==> src/rtl/risc_ctrl_pkg.sv <==
// Shared opcode constants, state encoding and instruction classes for the
// control unit and the datapath ALU decode.
package risc_ctrl_pkg;

    localparam int OPCODE_W = 5;

    localparam logic [OPCODE_W-1:0] OP_LD   = 5'b00000;
    localparam logic [OPCODE_W-1:0] OP_LDI  = 5'b00001;
    localparam logic [OPCODE_W-1:0] OP_ST   = 5'b00010;
    localparam logic [OPCODE_W-1:0] OP_ADD  = 5'b00011;
    localparam logic [OPCODE_W-1:0] OP_SUB  = 5'b00100;
    localparam logic [OPCODE_W-1:0] OP_AND  = 5'b00101;
    localparam logic [OPCODE_W-1:0] OP_OR   = 5'b00110;
    localparam logic [OPCODE_W-1:0] OP_ADDI = 5'b01100;
    localparam logic [OPCODE_W-1:0] OP_ANDI = 5'b01101;
    localparam logic [OPCODE_W-1:0] OP_ORI  = 5'b01110;
    localparam logic [OPCODE_W-1:0] OP_NOP  = 5'b11010;
    localparam logic [OPCODE_W-1:0] OP_HALT = 5'b11011;

    // Control sequencer states. DEFAULT is the post-reset idle state.
    typedef enum logic [3:0] {
        ST_DEFAULT = 4'd0,
        ST_T0      = 4'd1,
        ST_T1      = 4'd2,
        ST_T2      = 4'd3,
        ST_T3      = 4'd4,
        ST_T4      = 4'd5,
        ST_T5      = 4'd6,
        ST_T6      = 4'd7,
        ST_T7      = 4'd8,
        ST_HALT    = 4'd9
    } state_t;

    // Instruction classes. Undefined opcodes fold into CLS_NOP so they
    // simply fall back to the next fetch.
    typedef enum logic [2:0] {
        CLS_LOAD  = 3'd0,
        CLS_LOADI = 3'd1,
        CLS_STORE = 3'd2,
        CLS_ALU_R = 3'd3,
        CLS_ALU_I = 3'd4,
        CLS_NOP   = 3'd5,
        CLS_HALT  = 3'd6
    } op_class_t;

endpackage

==> src/rtl/op_class_decode.sv <==
// Maps the 5-bit opcode field to an instruction class for the sequencer.
module op_class_decode
    import risc_ctrl_pkg::*;
(
    input  logic [OPCODE_W-1:0] i_opcode,
    output op_class_t           o_class
);

    // Pure lookup; anything not recognised behaves as a no-op.
    always_comb begin
        o_class = CLS_NOP;
        case (i_opcode)
            OP_LD:                   o_class = CLS_LOAD;
            OP_LDI:                  o_class = CLS_LOADI;
            OP_ST:                   o_class = CLS_STORE;
            OP_ADD, OP_SUB,
            OP_AND, OP_OR:           o_class = CLS_ALU_R;
            OP_ADDI, OP_ANDI,
            OP_ORI:                  o_class = CLS_ALU_I;
            OP_HALT:                 o_class = CLS_HALT;
            default:                 o_class = CLS_NOP;
        endcase
    end

endmodule

==> src/rtl/control_unit.sv <==
// Hardwired control sequencer: fetch (T0..T2), execute (T3..T7), halt.
// Outputs are a combinational function of the current state and opcode.
// Memory handshake: Read/Write stay asserted and the state holds until
// Mem_ready is sampled high at a rising clock edge; that edge completes
// the access and advances the sequence.
module control_unit
    import risc_ctrl_pkg::*;
(
    input  logic        Clock,
    input  logic        Reset,
    input  logic [31:0] IR,
    input  logic        Mem_ready,
    output logic        PCout, Zhighout, Zlowout, MDRout, HIout,
    output logic        LOout, InPortout, Cout, BAout,
    output logic        PCin, Zin, MDRin, MARin, Yin, HIin, LOin,
    output logic        IRin, OutPortin, CONin,
    output logic        Gra, Grb, Grc, Rin, Rout,
    output logic        IncPC, Read, Write,
    output logic        Run,
    output state_t      o_dbg_state
);

    state_t    r_state;
    state_t    w_next_state;
    op_class_t w_class;
    logic      w_unused;

    // Only the opcode field drives sequencing.
    assign w_unused = ^IR[26:0];

    op_class_decode u_decode (
        .i_opcode (IR[31:27]),
        .o_class  (w_class)
    );

    assign o_dbg_state = r_state;

    // State register with synchronous reset to DEFAULT.
    always_ff @(posedge Clock) begin
        if (Reset) r_state <= ST_DEFAULT;
        else       r_state <= w_next_state;
    end

    // Next-state and control outputs; everything defaults low.
    always_comb begin
        w_next_state = r_state;
        {PCout, Zhighout, Zlowout, MDRout, HIout, LOout, InPortout, Cout, BAout} = '0;
        {PCin, Zin, MDRin, MARin, Yin, HIin, LOin, IRin, OutPortin, CONin} = '0;
        {Gra, Grb, Grc, Rin, Rout, IncPC, Read, Write, Run} = '0;
        case (r_state)
            ST_DEFAULT: w_next_state = ST_T0;
            ST_T0: begin
                Run = 1'b1;
                {PCout, MARin, IncPC, Zin} = '1;
                w_next_state = ST_T1;
            end
            ST_T1: begin
                Run = 1'b1;
                {Zlowout, PCin, Read, MDRin} = '1;
                if (Mem_ready) w_next_state = ST_T2;
            end
            ST_T2: begin
                Run = 1'b1;
                {MDRout, IRin} = '1;
                w_next_state = ST_T3;
            end
            ST_T3: begin
                Run = 1'b1;
                case (w_class)
                    CLS_LOAD, CLS_LOADI, CLS_STORE: begin
                        {Grb, BAout, Yin} = '1;
                        w_next_state = ST_T4;
                    end
                    CLS_ALU_R, CLS_ALU_I: begin
                        {Grb, Rout, Yin} = '1;
                        w_next_state = ST_T4;
                    end
                    CLS_HALT: w_next_state = ST_HALT;
                    default:  w_next_state = ST_T0;
                endcase
            end
            ST_T4: begin
                Run = 1'b1;
                w_next_state = ST_T5;
                case (w_class)
                    CLS_LOAD, CLS_LOADI, CLS_STORE, CLS_ALU_I: {Cout, Zin} = '1;
                    CLS_ALU_R: {Grc, Rout, Zin} = '1;
                    default:   w_next_state = ST_T0;
                endcase
            end
            ST_T5: begin
                Run = 1'b1;
                w_next_state = ST_T0;
                case (w_class)
                    CLS_LOADI, CLS_ALU_R, CLS_ALU_I: {Zlowout, Gra, Rin} = '1;
                    CLS_LOAD, CLS_STORE: begin
                        {Zlowout, MARin} = '1;
                        w_next_state = ST_T6;
                    end
                    default: w_next_state = ST_T0;
                endcase
            end
            ST_T6: begin
                Run = 1'b1;
                w_next_state = ST_T0;
                case (w_class)
                    CLS_LOAD: begin
                        {Read, MDRin} = '1;
                        w_next_state = Mem_ready ? ST_T7 : ST_T6;
                    end
                    CLS_STORE: begin
                        {Gra, Rout, MDRin} = '1;
                        w_next_state = ST_T7;
                    end
                    default: w_next_state = ST_T0;
                endcase
            end
            ST_T7: begin
                Run = 1'b1;
                w_next_state = ST_T0;
                case (w_class)
                    CLS_LOAD: {MDRout, Gra, Rin} = '1;
                    CLS_STORE: begin
                        Write = 1'b1;
                        w_next_state = Mem_ready ? ST_T0 : ST_T7;
                    end
                    default: w_next_state = ST_T0;
                endcase
            end
            ST_HALT: w_next_state = ST_HALT;
            default: w_next_state = ST_DEFAULT;
        endcase
    end

endmodule

==> config.mk <==
export PLATFORM = ihp-sg13g2
export DESIGN_NAME = control_unit
export DESIGN_NICKNAME = d
export VERILOG_FILES = /design/src/rtl/risc_ctrl_pkg.sv /design/src/rtl/op_class_decode.sv /design/src/rtl/control_unit.sv
export SDC_FILE = /design/constraint.sdc
export NUM_CORES = 1
export LEC_CHECK = 0
export BUFFER_PORTS_ARGS = -buffer_cell sg13g2_buf_2
export CELL_PAD_IN_SITES_DETAIL_PLACEMENT = 2
export CELL_PAD_IN_SITES_GLOBAL_PLACEMENT = 2
export CORE_ASPECT_RATIO = 1.2
export CORE_UTILIZATION = 21
export DETAILED_ROUTE_END_ITERATION = 8
export PLACE_DENSITY_LB_ADDON = 0.1
export SETUP_SLACK_MARGIN = 0.4
export SLEW_MARGIN = 20
export SYNTH_ARGS = -nofsm -noshare
export SYNTH_HDL_FRONTEND = slang
export SYNTH_SLANG_ARGS = --single-unit
export TNS_END_PERCENT = 50
==> constraint.sdc <==
create_clock -name Clock -period 2.83 [get_ports Clock]
set_input_delay 0.566 -clock Clock [delete_from_list [all_inputs] [get_ports Clock]]
set_output_delay 0.566 -clock Clock [all_outputs]
set_load 0.05 [all_outputs]
After elaboration in Yosys (flattened, before gate mapping). Memory sizes are Yosys's and may differ from the RTL's. Cells that the tools add are included.

Output and inout port bits: 32. Memories kept: 1. Bits in read-only memories: 96. Bits in registers: 4. Input port bits: 35.

Memories: (no name shown) (words 32, width 3, read ports 1, clocked after memory_dff 0, write ports 0, line op_class_decode.sv:12) `case (i_opcode)`.

Reduce and logical (&&, ||, !) cells: 9. Muxes and demuxes: 36. Eq/ne operators: 15.

Operators with widths (count): $pmux W4 S10 (1); $mux W1 (18); $eq A4 B3 Y1 const B (4); $mux W4 (4); $pmux W4 S2 (2); $pmux W1 S2 (7); $eq A4 B2 Y1 const B (2); $eq A4 B4 Y1 const B (2); $reduce_or A8 Y1 (1); $eq A3 B2 Y1 const B (2); $eq A3 B3 Y1 const B (2); $mux W3 (2); $pmux W1 S3 (2); $reduce_or A3 Y1 (2); $reduce_or A5 Y1 (1); $eq A4 B1 Y1 const B (1); $logic_not A4 Y1 (1); $reduce_or A2 Y1 (2); $reduce_or A4 Y1 (1); $eq A3 B1 Y1 const B (1); $logic_not A3 Y1 (1); $ne A2 B2 Y1 const B (1).

Logic depth before layout (Yosys ltp). Gate-level depths: netlist of the first run. An unclocked memory read counts as a cell.

Word-level depth: 5. Mapped depth: 6. Gate-level depth less buffers: 5.

Cells and area by module. Synthesis of the first run repeated with hierarchy kept, for this count alone.

Cell total of the unflattened synthesis: 124. Area total of the unflattened synthesis: 1367.9 µm².

Modules (own cells, without submodules): control_unit (instances 1, area an instance 1222.8 µm², cells each 109); op_class_decode (instances 1, area an instance 145.2 µm², cells each 15).

Worst setup path before layout of the first run. Ideal clock, no wire load.

Kind: input to output. Start: input port IR[29]. End: output port Yin. Cell stages on the path: 6. Arrival time: 1787 ps. Slack: 477 ps. Path buffers: 2. Required time: 2264 ps. Path through: buf_8 > and3_1 > nor3_1 > inv_1 > nor3_1 > buf_1.

Cells in the longest elaborated chain, start to end: 5.

RTL lines: start, declared (line control_unit.sv:11) `input logic [31:0] IR,`; $mem_v2 Z32 W3 *; $eq A3 B2 Y1 (tied with other cells); $reduce_or A5 Y1 (no source line) *; $mux W1 * (2 in series); end, declared (line control_unit.sv:15) `output logic PCin, Zin, MDRin, MARin, Yin, HIin, LOin,`.

Every way passes the cells marked *; elsewhere a longest branch is shown, timed or not.

Final worst setup path of the first run.
Start: input port IR[29]. End: output port Gra.

Cells in the longest elaborated chain, start to end: 5.

RTL lines: $mem_v2 Z32 W3 *; $eq A3 B1 Y1 (tied with other cells) (line control_unit.sv:94) `case (w_class)`; $reduce_or A3 Y1; $mux W1 (line control_unit.sv:94); $pmux W1 S3 * (line control_unit.sv:50) `case (r_state)`; end, declared (line control_unit.sv:17) `output logic Gra, Grb, Grc, Rin, Rout,`.

Marked as above.

==> Implementation_results.wiki, run 1 <==
{| class="wikitable"
! Metric !! Value
|-
| Final standard cell count with taps included and fillers excluded || about 150
|-
| Kind of end point of the critical path || output pin
|-
| Startpoint kind of the worst setup timing path || input port
|-
| Number of inserted filler cells in the final layout || between 400 and 500
|-
| Number of DRC markers in iteration 0 || 33
|-
| Final std cell area, no fill || around 1500 um^2
|-
| Biggest area consumer among synthesized cells || dfrbpq_1
|-
| Cell with the largest stage delay on the worst path || o21ai_1
|-
| Switch Pwr || between 0.0001 and 0.00015 W
|-
| Number of buffers on the longest clock path || 2
|-
| Number of flip-flops under the largest register name || 4
|-
| Post-synthesis to final-layout area growth || 26.7%
|-
| RSZ-0062 raised after global routing || no
|-
| Tap cell count || 0
|-
| CTS Hold Buffers Added || 0
|-
| Final core area utilization || between 20% and 30%
|-
| Biggest cell delay along the critical path || a little under 0.3 ns
|-
| MaxCap Viol Count || 0
|-
| Site row count || 21
|-
| Switching Share || 44.8%
|-
| Count of distinct cell types in the synthesized netlist || 30
|-
| Leading cell types by total area after synthesis || dfrbpq_1 16%, o21ai_1 9.1%, a21oi_1 6.8%
|-
| Slew at the pin closest to its max-slew limit || between 0.3 and 0.4 ns
|-
| Total routing usage reported by global routing || roughly 4.6%
|-
| Sum of negative setup slack || 0 ns
|-
| Max frequency || 0.437 GHz
|-
| Outcome || finished clean
|-
| Boundary Pins || 67
|-
| Ys flop type || dfrbpq_1
|-
| Number of synthesis warnings || 1
|-
| CORE AREA || approximately 5400 um^2
|-
| Layout cell share with drive strength beyond 1 || ~26%
|-
| RePlAce Congestion || 0.486
|-
| Post-synth top area share || approximately 16%
|-
| Worst slew slack as a fraction of its limit || between 80% and 90%
|-
| Worst Path Required || 2.26 ns
|-
| CP delay by family, top || compound AO/OA/AOI/OAI gates
|-
| Footprint of the multi-input gates || between 800 and 900 um^2
|-
| List of cells traversed by the critical path || buf_2, buf_1, inv_1, a22oi_1, o21ai_1, o21ai_1, a21o_1, buf_2
|-
| Leading cell types in the layout, fill and taps excluded || 31 x buf_2, 12 x inv_1, 12 x o21ai_1, 11 x nand2_1, 10 x nor2_1
|-
| Max-fanout violation count || 0
|-
| Area of all sequential standard cells || 196 um^2
|-
| Insertion delay of the later-clocked pin in the worst-skew pair || 0.15 ns
|-
| Post-cts resize count || 0
|-
| Buffer count from post-CTS setup fixing || 0
|-
| Die area || around 12000 um^2
|-
| Number of hold-slack violations in the final timing report || 0
|-
| Chip width || roughly 100 um
|-
| Mapped Avg Cell Area || around 11 um^2
|-
| Flops & latches, synth || 4
|-
| Crit Path Max Fanout || 8
|-
| Arrival time at the worst endpoint || 1.72 ns
|-
| Post-Place Cells || around 150
|-
| LEAKAGE || around 240 nW
|-
| Number of nets in the final layout || between 150 and 200
|-
| Setup-violating endpoint count in the final report || 0
|-
| Final worst path period share || 80.8%
|-
| Fin Hold WS || 0.402 ns
|-
| Clock input transition at the sequential cells of the worst setup and hold paths || ~0.030 ns
|-
| IR drop worst, VDD || roughly 2500 uV
|-
| Total of buffers placed on input and output ports || 31
|-
| Min-delay worst type || reg2reg
|-
| Total power per unit cell area || around 190 nW/um^2
|-
| Relative contribution of the clock network to total power || 18.2%
|-
| Internal || about 0.00016 W
|-
| Placed instance area || approximately 1500 um^2
|-
| N_diodes || 0
|-
| Post-synthesis instance area || between 1000 and 1500 um^2
|-
| HPWL after DPL || 3.48 mm
|-
| Minimum clock period after layout || 2.29 ns
|-
| H-tree levels || 1
|-
| Initial antenna violation count || 0
|-
| Crit path kind || in2out
|-
| Pin count of the biggest net entering global routing || 9
|-
| Gate power share || a little over half
|-
| Vias || 844
|-
| Most common cell after layout, fill and taps aside || buf_2
|-
| Buffering stage count on the worst path with inverters included || 4
|-
| Sequential fraction of the synthesis area || between 10% and 20%
|-
| Final count of pins violating max slew || 0
|-
| Clock Sinks || 4
|-
| Die outline height || between 100 and 150 um
|-
| Number of CTS-inserted buffers || 3
|-
| Flop pwr share || between 20 and 30%
|-
| Clk_skew || between 0.0003 and 0.0004 ns
|-
| Drt pass-1 iters || 4
|-
| Synthesized instance count || between 100 and 150
|-
| Clock tree root driver cell || buf_4
|-
| Routed length per instance || approximately 26 um
|-
| Vias in the first global route || just under 1000
|-
| Initial cell density of the core || around 22%
|-
| DRC viols || 0
|-
| Final wirelength || roughly 4.0 mm
|-
| Wire length of the first global-routing pass || 6.34 mm
|-
| Overall overflow remaining after global route || 0
|-
| Number of antenna-violating nets in the routed design || 0
|-
| CTS tree || done
|-
| Detailed-route vias per instance || about 5.6
|}
## final timing paths
| kind | startpoint | endpoint | slack [ns] | cells after the start |
|---|---|---|---|---|
| worst max-delay path | IR[29] | Gra | 0.54 | 8 |
| worst min-delay path | o_dbg_state[3] | o_dbg_state[1] | 0.40 | 2 |
| worst max register to register | o_dbg_state[3] | o_dbg_state[0] | 1.63 | 6 |
| worst min register to register | o_dbg_state[3] | o_dbg_state[1] | 0.40 | 2 |
## worst reg2reg max path, stage delays in order, from the launching register on
cell      delay (ns)
dfrbpq_1        0.20
buf_1           0.14
nor2b_1         0.22
nand3_1         0.16
nor2_1          0.17
nand2_1         0.09
o21ai_1         0.08
## cell usage after synthesis, types with 3 or more instances
library cell  number
a21o_1             3
a21oi_1            9
a22oi_1            3
and3_1             3
buf_1             10
dfrbpq_1           4
inv_1             12
nand2_1           11
nor2_1            10
nor2b_1            5
nor3_1             4
nor4_1             5
o21ai_1           12
## through the flow
stage	worst slack, ns	total power, W
after floorplan	0.477	0.000199
after global placement	0.559	0.000241
after detailed placement	0.545	0.000242
after CTS	0.544	0.000297
after global routing	0.418	0.000312
final	0.543	0.000293
## kinds of logic after synthesis
group | after synthesis | share of synthesized area (%)
and+or+nand+nor | 53 | 41.8
AOI/OAI and AO/OA | 27 | 21.7
buffers and inverters | 25 | 15.4
DFF | 4 | 16.3
xor gates and xnor gates | 3 | 3.62
other | 2 | 1.21
## power by group through the flow
stage               Sequential [W]   Clock, W  Combinational, W
finish                   0.0000873  0.0000533          0.000153
global route             0.0000882  0.0000582          0.000166
CTS                      0.0000875  0.0000546          0.000155
detailed placement       0.0000881          0          0.000154
global placement         0.0000881          0          0.000153
floorplan                0.0000967          0          0.000103
## metal layers
layer | wire (um) | track usage, % | vias to the layer above
Metal5 | 0 | 0 | -
Metal4 | 3 | 0 | 0
Metal1 | - | - | 446
Metal2 | 2250 | 11.8 | 396
Metal3 | 1720 | 7.07 | 2
## layout make-up
cell class	instances	area share (%)
multi-input cells	83	53.0
flip-flops and latches	4	12.9
clock buffers	3	2.86
tie cells	12	5.71
repair buffers	37	21.3
inverters	12	4.29
No activity file was read; power rests on OpenSTA's default activity.
==> run 2, diff against run 1 <==
--- a/config.mk
+++ b/config.mk
@@ -5,11 +5,12 @@
 export SDC_FILE = /design/constraint.sdc
 export NUM_CORES = 1
 export LEC_CHECK = 0
+export ABC_AREA = 1
 export BUFFER_PORTS_ARGS = -buffer_cell sg13g2_buf_2
 export CELL_PAD_IN_SITES_DETAIL_PLACEMENT = 2
 export CELL_PAD_IN_SITES_GLOBAL_PLACEMENT = 2
 export CORE_ASPECT_RATIO = 1.2
-export CORE_UTILIZATION = 21
+export CORE_UTILIZATION = 17
 export DETAILED_ROUTE_END_ITERATION = 8
 export PLACE_DENSITY_LB_ADDON = 0.1
 export SETUP_SLACK_MARGIN = 0.4
==> constraint.sdc (replaced) <==
create_clock -name Clock -period 2.2 [get_ports Clock]
set_input_delay 0.44 -clock Clock [delete_from_list [all_inputs] [get_ports Clock]]
set_output_delay 0.44 -clock Clock [all_outputs]
set_load 0.05 [all_outputs]
==> run 2 against run 1 <==
Clock-buffer cell count is the same. Sequential share of layout area grew 0.58 points. Critical path depth is the same. Die area increased by 5.6%. Global-route usage is 0.82 points lower. Clock skew about the same. Sequential power is 24% higher. Combinational power decreased by 23%. Critical path type is now reg2out. Largest cell class unchanged.
==> Implementation_results.wiki, run 2 <==
{| class="wikitable"
! Metric !! Value
|-
| Capturing point of the worst reg2reg path || o_dbg_state[2] (was o_dbg_state[0])
|-
| Number of nets in the final layout || 192 (was 188)
|-
| Post-synthesis instance area || 1050 um^2 (was 1200 um^2)
|-
| Number of inserted filler cells in the final layout || 495 (was 441)
|-
| Max-fanout violation count || 0 (unchanged)
|-
| Chip width || 107 um (was 104 um)
|-
| Final worst path period share || between 80% and 90%
|-
| Pin count of the biggest net entering global routing || 8 (was 9)
|-
| Dominant combinational cell family by area after synthesis || simple AND/OR/NAND/NOR gates (unchanged)
|-
| Cell with the largest stage delay on the worst path || dfrbpq_1 (was o21ai_1)
|-
| H-tree levels || 1 (unchanged)
|-
| Initial antenna violation count || 0 (unchanged)
|-
| Gate power share || 40.1% (was 52.1%)
|-
| Reg2Reg Setup Slack || 1.02 ns (was 1.63 ns)
|-
| Min-delay worst type || in2reg (was reg2reg)
|-
| Worst Path Required || 1.76 ns (was 2.26 ns)
|-
| Initial cell density of the core || 17.7% (was 22.1%)
|-
| Flop pwr share || 36.7% (was 29.8%)
|-
| Mapped Avg Cell Area || 9.17 um^2 (was 10.6 um^2)
|-
| Detailed-route vias per instance || 4.86 (was 5.59)
|-
| Slew at the pin closest to its max-slew limit || 0.268 ns (was 0.306 ns)
|-
| Vias in the first global route || 804 (was 977)
|-
| Switching Share || 38.2% (was 44.8%)
|-
| Fraction of synthesized cell area in xor and xnor cells || 0% (was 3.62%)
|-
| Vias || 753 (was 844)
|-
| Number of flip-flops under the largest register name || 4 (unchanged)
|-
| MaxCap Viol Count || 0 (unchanged)
|-
| Post-synthesis to final-layout area growth || 38.4% (was 26.7%)
|-
| Biggest area consumer among synthesized cells || dfrbpq_1 (unchanged)
|-
| CP delay by family, top || simple AND/OR/NAND/NOR gates (was compound AO/OA/AOI/OAI gates)
|-
| Worst Hold Depth || 2 (unchanged)
|-
| Final count of pins violating max slew || 0 (unchanged)
|-
| Relative contribution of the clock network to total power || 23.3% (was 18.2%)
|-
| Boundary Pins || 67 (unchanged)
|-
| RePlAce Congestion || 0.485 (was 0.486)
|-
| Count of distinct cell types in the synthesized netlist || 18 (was 30)
|-
| Flops & latches, synth || 4 (unchanged)
|-
| Number of buffers on the longest clock path || 2 (unchanged)
|-
| List of cells traversed by the critical path || inv_1, nor2_1, nand3_1, nor2_1, nand2_2, nor2b_1, o21ai_1, buf_4 (was buf_2, buf_1, inv_1, a22oi_1, o21ai_1, o21ai_1, a21o_1, buf_2)
|-
| Die outline height || 121 um (was 118 um)
|-
| Most common cell after layout, fill and taps aside || buf_2 (unchanged)
|-
| IR drop worst, VDD || 283 uV (was 2470 uV)
|-
| Clock Sinks || 4 (unchanged)
|-
| Post-synthesis mux area share || 0% (unchanged)
|-
| Biggest cell delay along the critical path || 0.21 ns (was 0.29 ns)
|-
| Worst flop-to-flop path startpoint || o_dbg_state[2] (was o_dbg_state[3])
|-
| HPWL after DPL || 3.19 mm (was 3.48 mm)
|-
| Buffering stage count on the worst path with inverters included || 2 (was 4)
|-
| Number of antenna-violating nets in the routed design || 0 (unchanged)
|-
| Ys flop type || dfrbpq_1 (unchanged)
|-
| Sum of negative setup slack || 0 ns (unchanged)
|-
| Die area || 13000 um^2 (was 12300 um^2)
|-
| RSZ-0062 raised after global routing || yes (was no)
|-
| Sequential fraction of the synthesis area || 18.6% (was 16.3%)
|-
| Routed length per instance || 23.6 um (was 26.3 um)
|-
| DRC viols || 0 (unchanged)
|-
| Clock tree root driver cell || buf_4 (unchanged)
|-
| Footprint of the multi-input gates || 668 um^2 (was 807 um^2)
|-
| Synthesized instance count || 115 (was 114)
|-
| Setup-violating endpoint count in the final report || 0 (unchanged)
|-
| Minimum clock period after layout || roughly 1.8 ns
|-
| Leading cell types by total area after synthesis || dfrbpq_1 19%, nand2_1 14%, inv_1 12% (was dfrbpq_1 16%, o21ai_1 9.1%, a21oi_1 6.8%)
|-
| Leading cell types in the layout, fill and taps excluded || 31 x buf_2, 23 x inv_1, 19 x nand2_1, 13 x nor2_1, 10 x a21oi_1 (was 31 x buf_2, 12 x inv_1, 12 x o21ai_1, 11 x nand2_1, 10 x nor2_1)
|-
| Outcome || finished clean (unchanged)
|-
| Arrival time at the worst endpoint || 1.34 ns (was 1.72 ns)
|-
| Crit Path Max Fanout || 4 (was 8)
|-
| Layout cell share with drive strength beyond 1 || 27.1% (was 25.8%)
|-
| Placement Setup Slack || 0.312 ns (was 0.545 ns)
|-
| CORE AREA || 5950 um^2 (was 5450 um^2)
|-
| CTS tree || done (unchanged)
|-
| CTS Hold Buffers Added || 0 (unchanged)
|-
| Max frequency || around 0.56 GHz
|-
| Number of synthesis warnings || 1 (unchanged)
|-
| LEAKAGE || 272 nW (was 239 nW)
|-
| N_diodes || 0 (unchanged)
|-
| Share of the synthesized area in compound gates (AO/OA/AOI/OAI) || 17.4% (was 21.7%)
|-
| Worst slew slack as a fraction of its limit || 89.3% (was 87.8%)
|-
| Total routing usage reported by global routing || 3.77% (was 4.58%)
|-
| Worst reg-to-reg path cell count || 7 (was 6)
|-
| Insertion delay of the later-clocked pin in the worst-skew pair || 0.15 ns (about the same)
|-
| Wire length of the first global-routing pass || 5.29 mm (was 6.34 mm)
|-
| Clock input transition at the sequential cells of the worst setup and hold paths || 0.03 ns (about the same)
|-
| Area of all sequential standard cells || 196 um^2 (unchanged)
|-
| Simple-Gate Fraction of Synth Area || 43.9% (was 41.8%)
|-
| Number of CTS-inserted buffers || 3 (unchanged)
|-
| Overall overflow remaining after global route || 0 (unchanged)
|-
| Site row count || 22 (was 21)
|-
| Number of DRC markers in iteration 0 || 49 (was 33)
|-
| Final wirelength || 3.66 mm (was 3.98 mm)
|-
| Hold Path End || o_dbg_state[1] (unchanged)
|-
| Final worst setup slack || 0.418 ns (was 0.543 ns)
|-
| Most used standard cell by instance count after synthesis || inv_1
|-
| Total of buffers placed on input and output ports || 31 (unchanged)
|-
| Clk_skew || 0.000299 ns (was 0.000304 ns)
|-
| Total power per unit cell area || 201 nW/um^2 (was 193 nW/um^2)
|-
| Internal || 0.000181 W (was 0.000162 W)
|-
| Tap cell count || 0 (unchanged)
|-
| Switch Pwr || 0.000112 W (was 0.000131 W)
|-
| Number of hold-slack violations in the final timing report || 0 (unchanged)
|-
| Crit path top cell by count || nor2_1
|-
| Crit path kind || reg2out (was in2out)
|-
| Most instantiated cells after synthesis || 23 x inv_1, 21 x nand2_1, 13 x nor2_1, 10 x a21oi_1, 10 x buf_1 (was 12 x inv_1, 12 x o21ai_1, 11 x nand2_1, 10 x buf_1, 10 x nor2_1)
|-
| Post-synth top area share || 18.6% (was 16.3%)
|-
| Kind of end point of the critical path || output pin (unchanged)
|-
| Drt pass-1 iters || 4 (unchanged)
|-
| Startpoint of the tightest hold check path || Reset (was o_dbg_state[3])
|-
| Startpoint kind of the worst setup timing path || register (was input port)
|}
==> run 2: final cells by class <==
| type | instances | area share [%] |
|---|---|---|
| sequential | 4 | 13.4 |
| clock buffer | 3 | 2.99 |
| timing repair buffer | 37 | 23.3 |
| inverter | 23 | 8.58 |
| multi-input combinational | 76 | 45.8 |
| tie | 12 | 5.97 |
==> run 2: timing repair <==
action	4_1_cts	5_1_grt
pin swaps	1	1
resized for setup	3	2
setup buffers	2	2
endpoints found under the setup margin	4	5
==> run 2: metal layers <==
layer,global-route usage [%],routed length (um)
Metal2,10.9,2310
Metal3,4.89,1350
Metal4,0,5
Metal5,0,0
==> run 2: power by group through the flow <==
stage	clock (W)	sequential, W	combinational [W]
final	0.0000683	0.000108	0.000118
after detailed placement	0	0.000108	0.000117
after CTS	0.0000691	0.000108	0.000119
after global placement	0	0.000108	0.000116
after global routing	0.0000737	0.000108	0.000127
after floorplan	0	0.000114	0.0000784
==> run 2: cell families after synthesis <==
logic type,after synthesis
DFF,4
AOI/OAI and AO/OA,20
buffers and inverters,33
and+or+nand+nor,56
other,2
==> run 2: per-stage QoR <==
| step | util (%) | hold slack (ns) | cell area [um^2] | std cells | power [W] |
|---|---|---|---|---|---|
| 2_1_floorplan | - | 0.493 | 1130 | 125 | 0.000192 |
| 3_3_place_gp | 22.8 | 0.523 | 1360 | 148 | 0.000225 |
| 3_5_place_dp | 22.8 | 0.520 | 1360 | 148 | 0.000225 |
| 4_1_cts | 24.2 | 0.426 | 1440 | 153 | 0.000295 |
| 5_1_grt | 24.5 | 0.429 | 1460 | 155 | 0.000310 |
| 6_report | 24.5 | 0.425 | 1460 | 155 | 0.000294 |
==> run 2: worst max-delay path by stage <==
stage	to	cells after the start	startpoint	slack (ns)
floorplan	Rout	7	IR[30]	0.41
global placement	Rout	11	IR[30]	0.32
detailed placement	Rout	11	IR[30]	0.31
CTS	Rout	11	IR[30]	0.40
global route	Rout	8	o_dbg_state[2]	0.31
finish	Rout	8	o_dbg_state[2]	0.42
==> run 2: worst reg2reg max path, stage delays in order (launching register included) <==
cell and delay (ns):
dfrbpq_1 0.21, inv_1 0.06, nor2_1 0.15, nand3_1 0.19, buf_1 0.11, nor3_1 0.14
a21oi_1 0.10, a21oi_1 0.09
==> run 3, diff against run 2 <==
--- a/config.mk
+++ b/config.mk
@@ -5,7 +5,7 @@
 export SDC_FILE = /design/constraint.sdc
 export NUM_CORES = 1
 export LEC_CHECK = 0
-export ABC_AREA = 1
+export ABC_AREA = 0
 export BUFFER_PORTS_ARGS = -buffer_cell sg13g2_buf_2
 export CELL_PAD_IN_SITES_DETAIL_PLACEMENT = 2
 export CELL_PAD_IN_SITES_GLOBAL_PLACEMENT = 2
==> constraint.sdc (replaced) <==
create_clock -name Clock -period 1.5 [get_ports Clock]
set_input_delay 0.3 -clock Clock [delete_from_list [all_inputs] [get_ports Clock]]
set_output_delay 0.3 -clock Clock [all_outputs]
set_load 0.05 [all_outputs]
==> run 3 against run 2 <==
The flow now finishes with violations (negative setup slack). Register-to-register slack got worse by 1.0 ns. Cell count rose by 25%. Sequential cell count did not move. Utilization rose by 11 points. Clock skew barely moved. Critical path depth rose by 8. Power rose by 130%. Worst hold slack got worse by 0.15 ns.
==> Implementation_results.wiki, run 3 (synthesis results as in run 1) <==
{| class="wikitable"
! Metric !! Value
|-
| Total routing usage reported by global routing || 4.83% (was 3.77%)
|-
| Worst flop-to-flop path startpoint || o_dbg_state[3] (was o_dbg_state[2])
|-
| Number of antenna-violating nets in the routed design || 0 (unchanged)
|-
| Post-synthesis to final-layout area growth || 103% (was 38.4%)
|-
| N_diodes || 0 (unchanged)
|-
| Total of buffers placed on input and output ports || 31 (unchanged)
|-
| Setup-violating endpoint count in the final report || 7 (was 0)
|-
| Gate power share || 59.7% (was 40.1%)
|-
| Chip width || 112 um (was 107 um)
|-
| Number of CTS-inserted buffers || 3 (unchanged)
|-
| Routed length per instance || 26.2 um (was 23.6 um)
|-
| Final standard cell count with taps included and fillers excluded || 193 (was 155)
|-
| Detailed-route vias per instance || 5.25 (was 4.86)
|-
| Sum of negative setup slack || -0.495 ns (was 0 ns)
|-
| Timing startpoint of the critical path || IR[30] (was o_dbg_state[2])
|-
| RSZ-0062 raised after global routing || yes (unchanged)
|-
| H-tree levels || 1 (unchanged)
|-
| Site row count || 24 (was 22)
|-
| Final wirelength || 5.06 mm (was 3.66 mm)
|-
| Total Metal3 wirelength after detailed routing || 1.80 mm (was 1.35 mm)
|-
| Footprint of the multi-input gates || 909 um^2 (was 668 um^2)
|-
| Pin count of the biggest net entering global routing || 8 (unchanged)
|-
| Metal2 WL || 3.11 mm (was 2.31 mm)
|-
| Crit Path Max Fanout || 4 (unchanged)
|-
| CTS tree || done (unchanged)
|-
| Startpoint kind of the worst setup timing path || input port (was register)
|-
| Clk_skew || 0.000612 ns (was 0.000299 ns)
|-
| Fin Hold WS || 0.270 ns (was 0.425 ns)
|-
| HPWL after DPL || 3.96 mm (was 3.19 mm)
|-
| Outcome || complete, but fails checks (was finished clean)
|-
| Final worst setup slack || -0.109 ns (was 0.418 ns)
|-
| Number of buffers on the longest clock path || 2 (unchanged)
|-
| Wire length of the first global-routing pass || 7.62 mm (was 5.29 mm)
|-
| Final count of pins violating max slew || 0 (unchanged)
|-
| DRC viols || 0 (unchanged)
|-
| RePlAce Congestion || 0.467 (was 0.485)
|-
| Worst slew slack as a fraction of its limit || 91.9% (was 89.3%)
|-
| Clock input transition at the sequential cells of the worst setup and hold paths || 0.03 ns (about the same)
|-
| Die outline height || 127 um (was 121 um)
|-
| Vias in the first global route || 1113 (was 804)
|-
| Crit path kind || in2reg (was reg2out)
|-
| Clock Sinks || 4 (unchanged)
|-
| Tap cell count || 0 (unchanged)
|-
| Metal4 WL || 150 um (was 5 um)
|-
| Initial cell density of the core || 17.4% (was 17.7%)
|-
| Post-Place Cells || 174 (was 148)
|-
| Minimum clock period after layout || around 1.6 ns
|-
| Overall overflow remaining after global route || 0 (unchanged)
|-
| MaxCap Viol Count || 0 (unchanged)
|-
| Die area || 14200 um^2 (was 13000 um^2)
|-
| Clock tree root driver cell || buf_4 (unchanged)
|-
| Relative contribution of the clock network to total power || 14.7% (was 23.3%)
|-
| Switching Share || 41.0% (was 38.2%)
|-
| Total power per unit cell area || 276 nW/um^2 (was 201 nW/um^2)
|-
| Drt pass-1 iters || 4 (unchanged)
|-
| CTS Hold Buffers Added || 0 (unchanged)
|-
| Layout cell share with drive strength beyond 1 || 48.7% (was 27.1%)
|-
| Number of nets in the final layout || 230 (was 192)
|-
| Insertion delay of the later-clocked pin in the worst-skew pair || 0.15 ns (about the same)
|-
| Boundary Pins || 67 (unchanged)
|-
| Internal || 0.000398 W (was 0.000181 W)
|-
| Number of DRC markers in iteration 0 || 36 (was 49)
|-
| Flop pwr share || 25.6% (was 36.7%)
|-
| Number of hold-slack violations in the final timing report || 0 (unchanged)
|-
| Initial antenna violation count || 0 (unchanged)
|-
| Arrival time at the worst endpoint || 1.63 ns (was 1.34 ns)
|-
| LEAKAGE || 296 nW (was 272 nW)
|-
| Switch Pwr || 0.000277 W (was 0.000112 W)
|-
| CORE AREA || 6920 um^2 (was 5950 um^2)
|-
| Number of inserted filler cells in the final layout || 516 (was 495)
|-
| Slew at the pin closest to its max-slew limit || 0.204 ns (was 0.268 ns)
|-
| Max-fanout violation count || 0 (unchanged)
|-
| Number of flip-flops under the largest register name || 4 (unchanged)
|-
| Area of all sequential standard cells || 203 um^2 (was 196 um^2)
|-
| Worst Path Required || 1.53 ns (was 1.76 ns)
|-
| Violated checks || negative setup slack
|-
| IR drop worst, VDD || 836 uV (was 283 uV)
|-
| Min-delay worst type || in2reg (unchanged)
|-
| Leading cell types in the layout, fill and taps excluded || 24 x buf_2, 24 x buf_1, 20 x buf_8, 12 x o21ai_1, 11 x buf_4 (was 31 x buf_2, 23 x inv_1, 19 x nand2_1, 13 x nor2_1, 10 x a21oi_1)
|-
| Startpoint of the tightest hold check path || Reset (unchanged)
|-
| Vias || 1013 (was 753)
|-
| Kind of end point of the critical path || register (was output pin)
|-
| Final worst path period share || 107%
|-
| Max frequency || approximately 0.62 GHz
|}
==> run 3: changes by cell type in the layout (fill, tap and decap cells not counted), moves of 4 or more <==
cell,change
buf_1,+20
buf_8,+20
inv_1,-16
nand2_1,-13
buf_2,-7
buf_4,+6
nor2_1,-6
nand3_1,-5
dfrbpq_1,-4
dfrbpq_2,+4
nand2_2,+4
==> run 3: critical path, cell delays in order <==
cell	delay, ns
buf_16	0.06
or4_2	0.28
nor3_2	0.10
buf_1	0.10
buf_1	0.07
buf_1	0.08
buf_2	0.08
buf_2	0.07
buf_2	0.07
buf_2	0.06
buf_2	0.06
buf_2	0.06
buf_1	0.08
a21oi_2	0.06
nand3b_1	0.05
o21ai_1	0.05
==> run 3: power by group through the flow <==
stage | logic, W | clock network [W] | registers [W]
finish | 0.000403 | 0.0000994 | 0.000173
global route | 0.000431 | 0.000110 | 0.000175
CTS | 0.000382 | 0.000102 | 0.000173
detailed placement | 0.000313 | 0 | 0.000173
global placement | 0.000310 | 0 | 0.000174
floorplan | 0.000211 | 0 | 0.000186
==> run 3: path summary, 6_finish.rpt <==
check        slack, ns             end  cells past startpoint
max              -0.11  o_dbg_state[0]                     16
min               0.27  o_dbg_state[1]                      2
max reg2reg          0  o_dbg_state[0]                     15
min reg2reg       0.46  o_dbg_state[2]                      3
==> run 3: through the flow <==
step / utilization [%] / setup slack [ns] / cell area [um^2] / total power [W]
floorplan: - / -0.251 / 1400 / 0.000397
global placement: 25.2 / -0.0924 / 1740 / 0.000484
detailed placement: 25.2 / -0.122 / 1740 / 0.000486
CTS: 32.1 / -0.0249 / 2220 / 0.000657
global route: 35.4 / -0.199 / 2450 / 0.000715
finish: 35.4 / -0.109 / 2450 / 0.000675
==> run 3: area by class of cell <==
class                      instances  area share, %
tie                               12           3.56
multi-input combinational         83           37.1
sequential                         4           8.30
clock buffer                       3           1.78
timing repair buffer              79           45.6
inverter                          12           3.63
==> run 3: metal layers <==
metal / up-vias / share of wire (%) / track usage, %
Metal3: 16 / 36 / 6.21
Metal2: 463 / 61 / 14.0
Metal4: 0 / 3.0 / 0.171
Metal1: 534 / - / -
Metal5: - / 0 / 0
==> run 3: timing repair <==
action                                  4_1_cts  5_1_grt
gates resized for setup                      56       28
pin swaps                                    16       12
setup buffers                                11        5
endpoints found under the setup margin       24       24
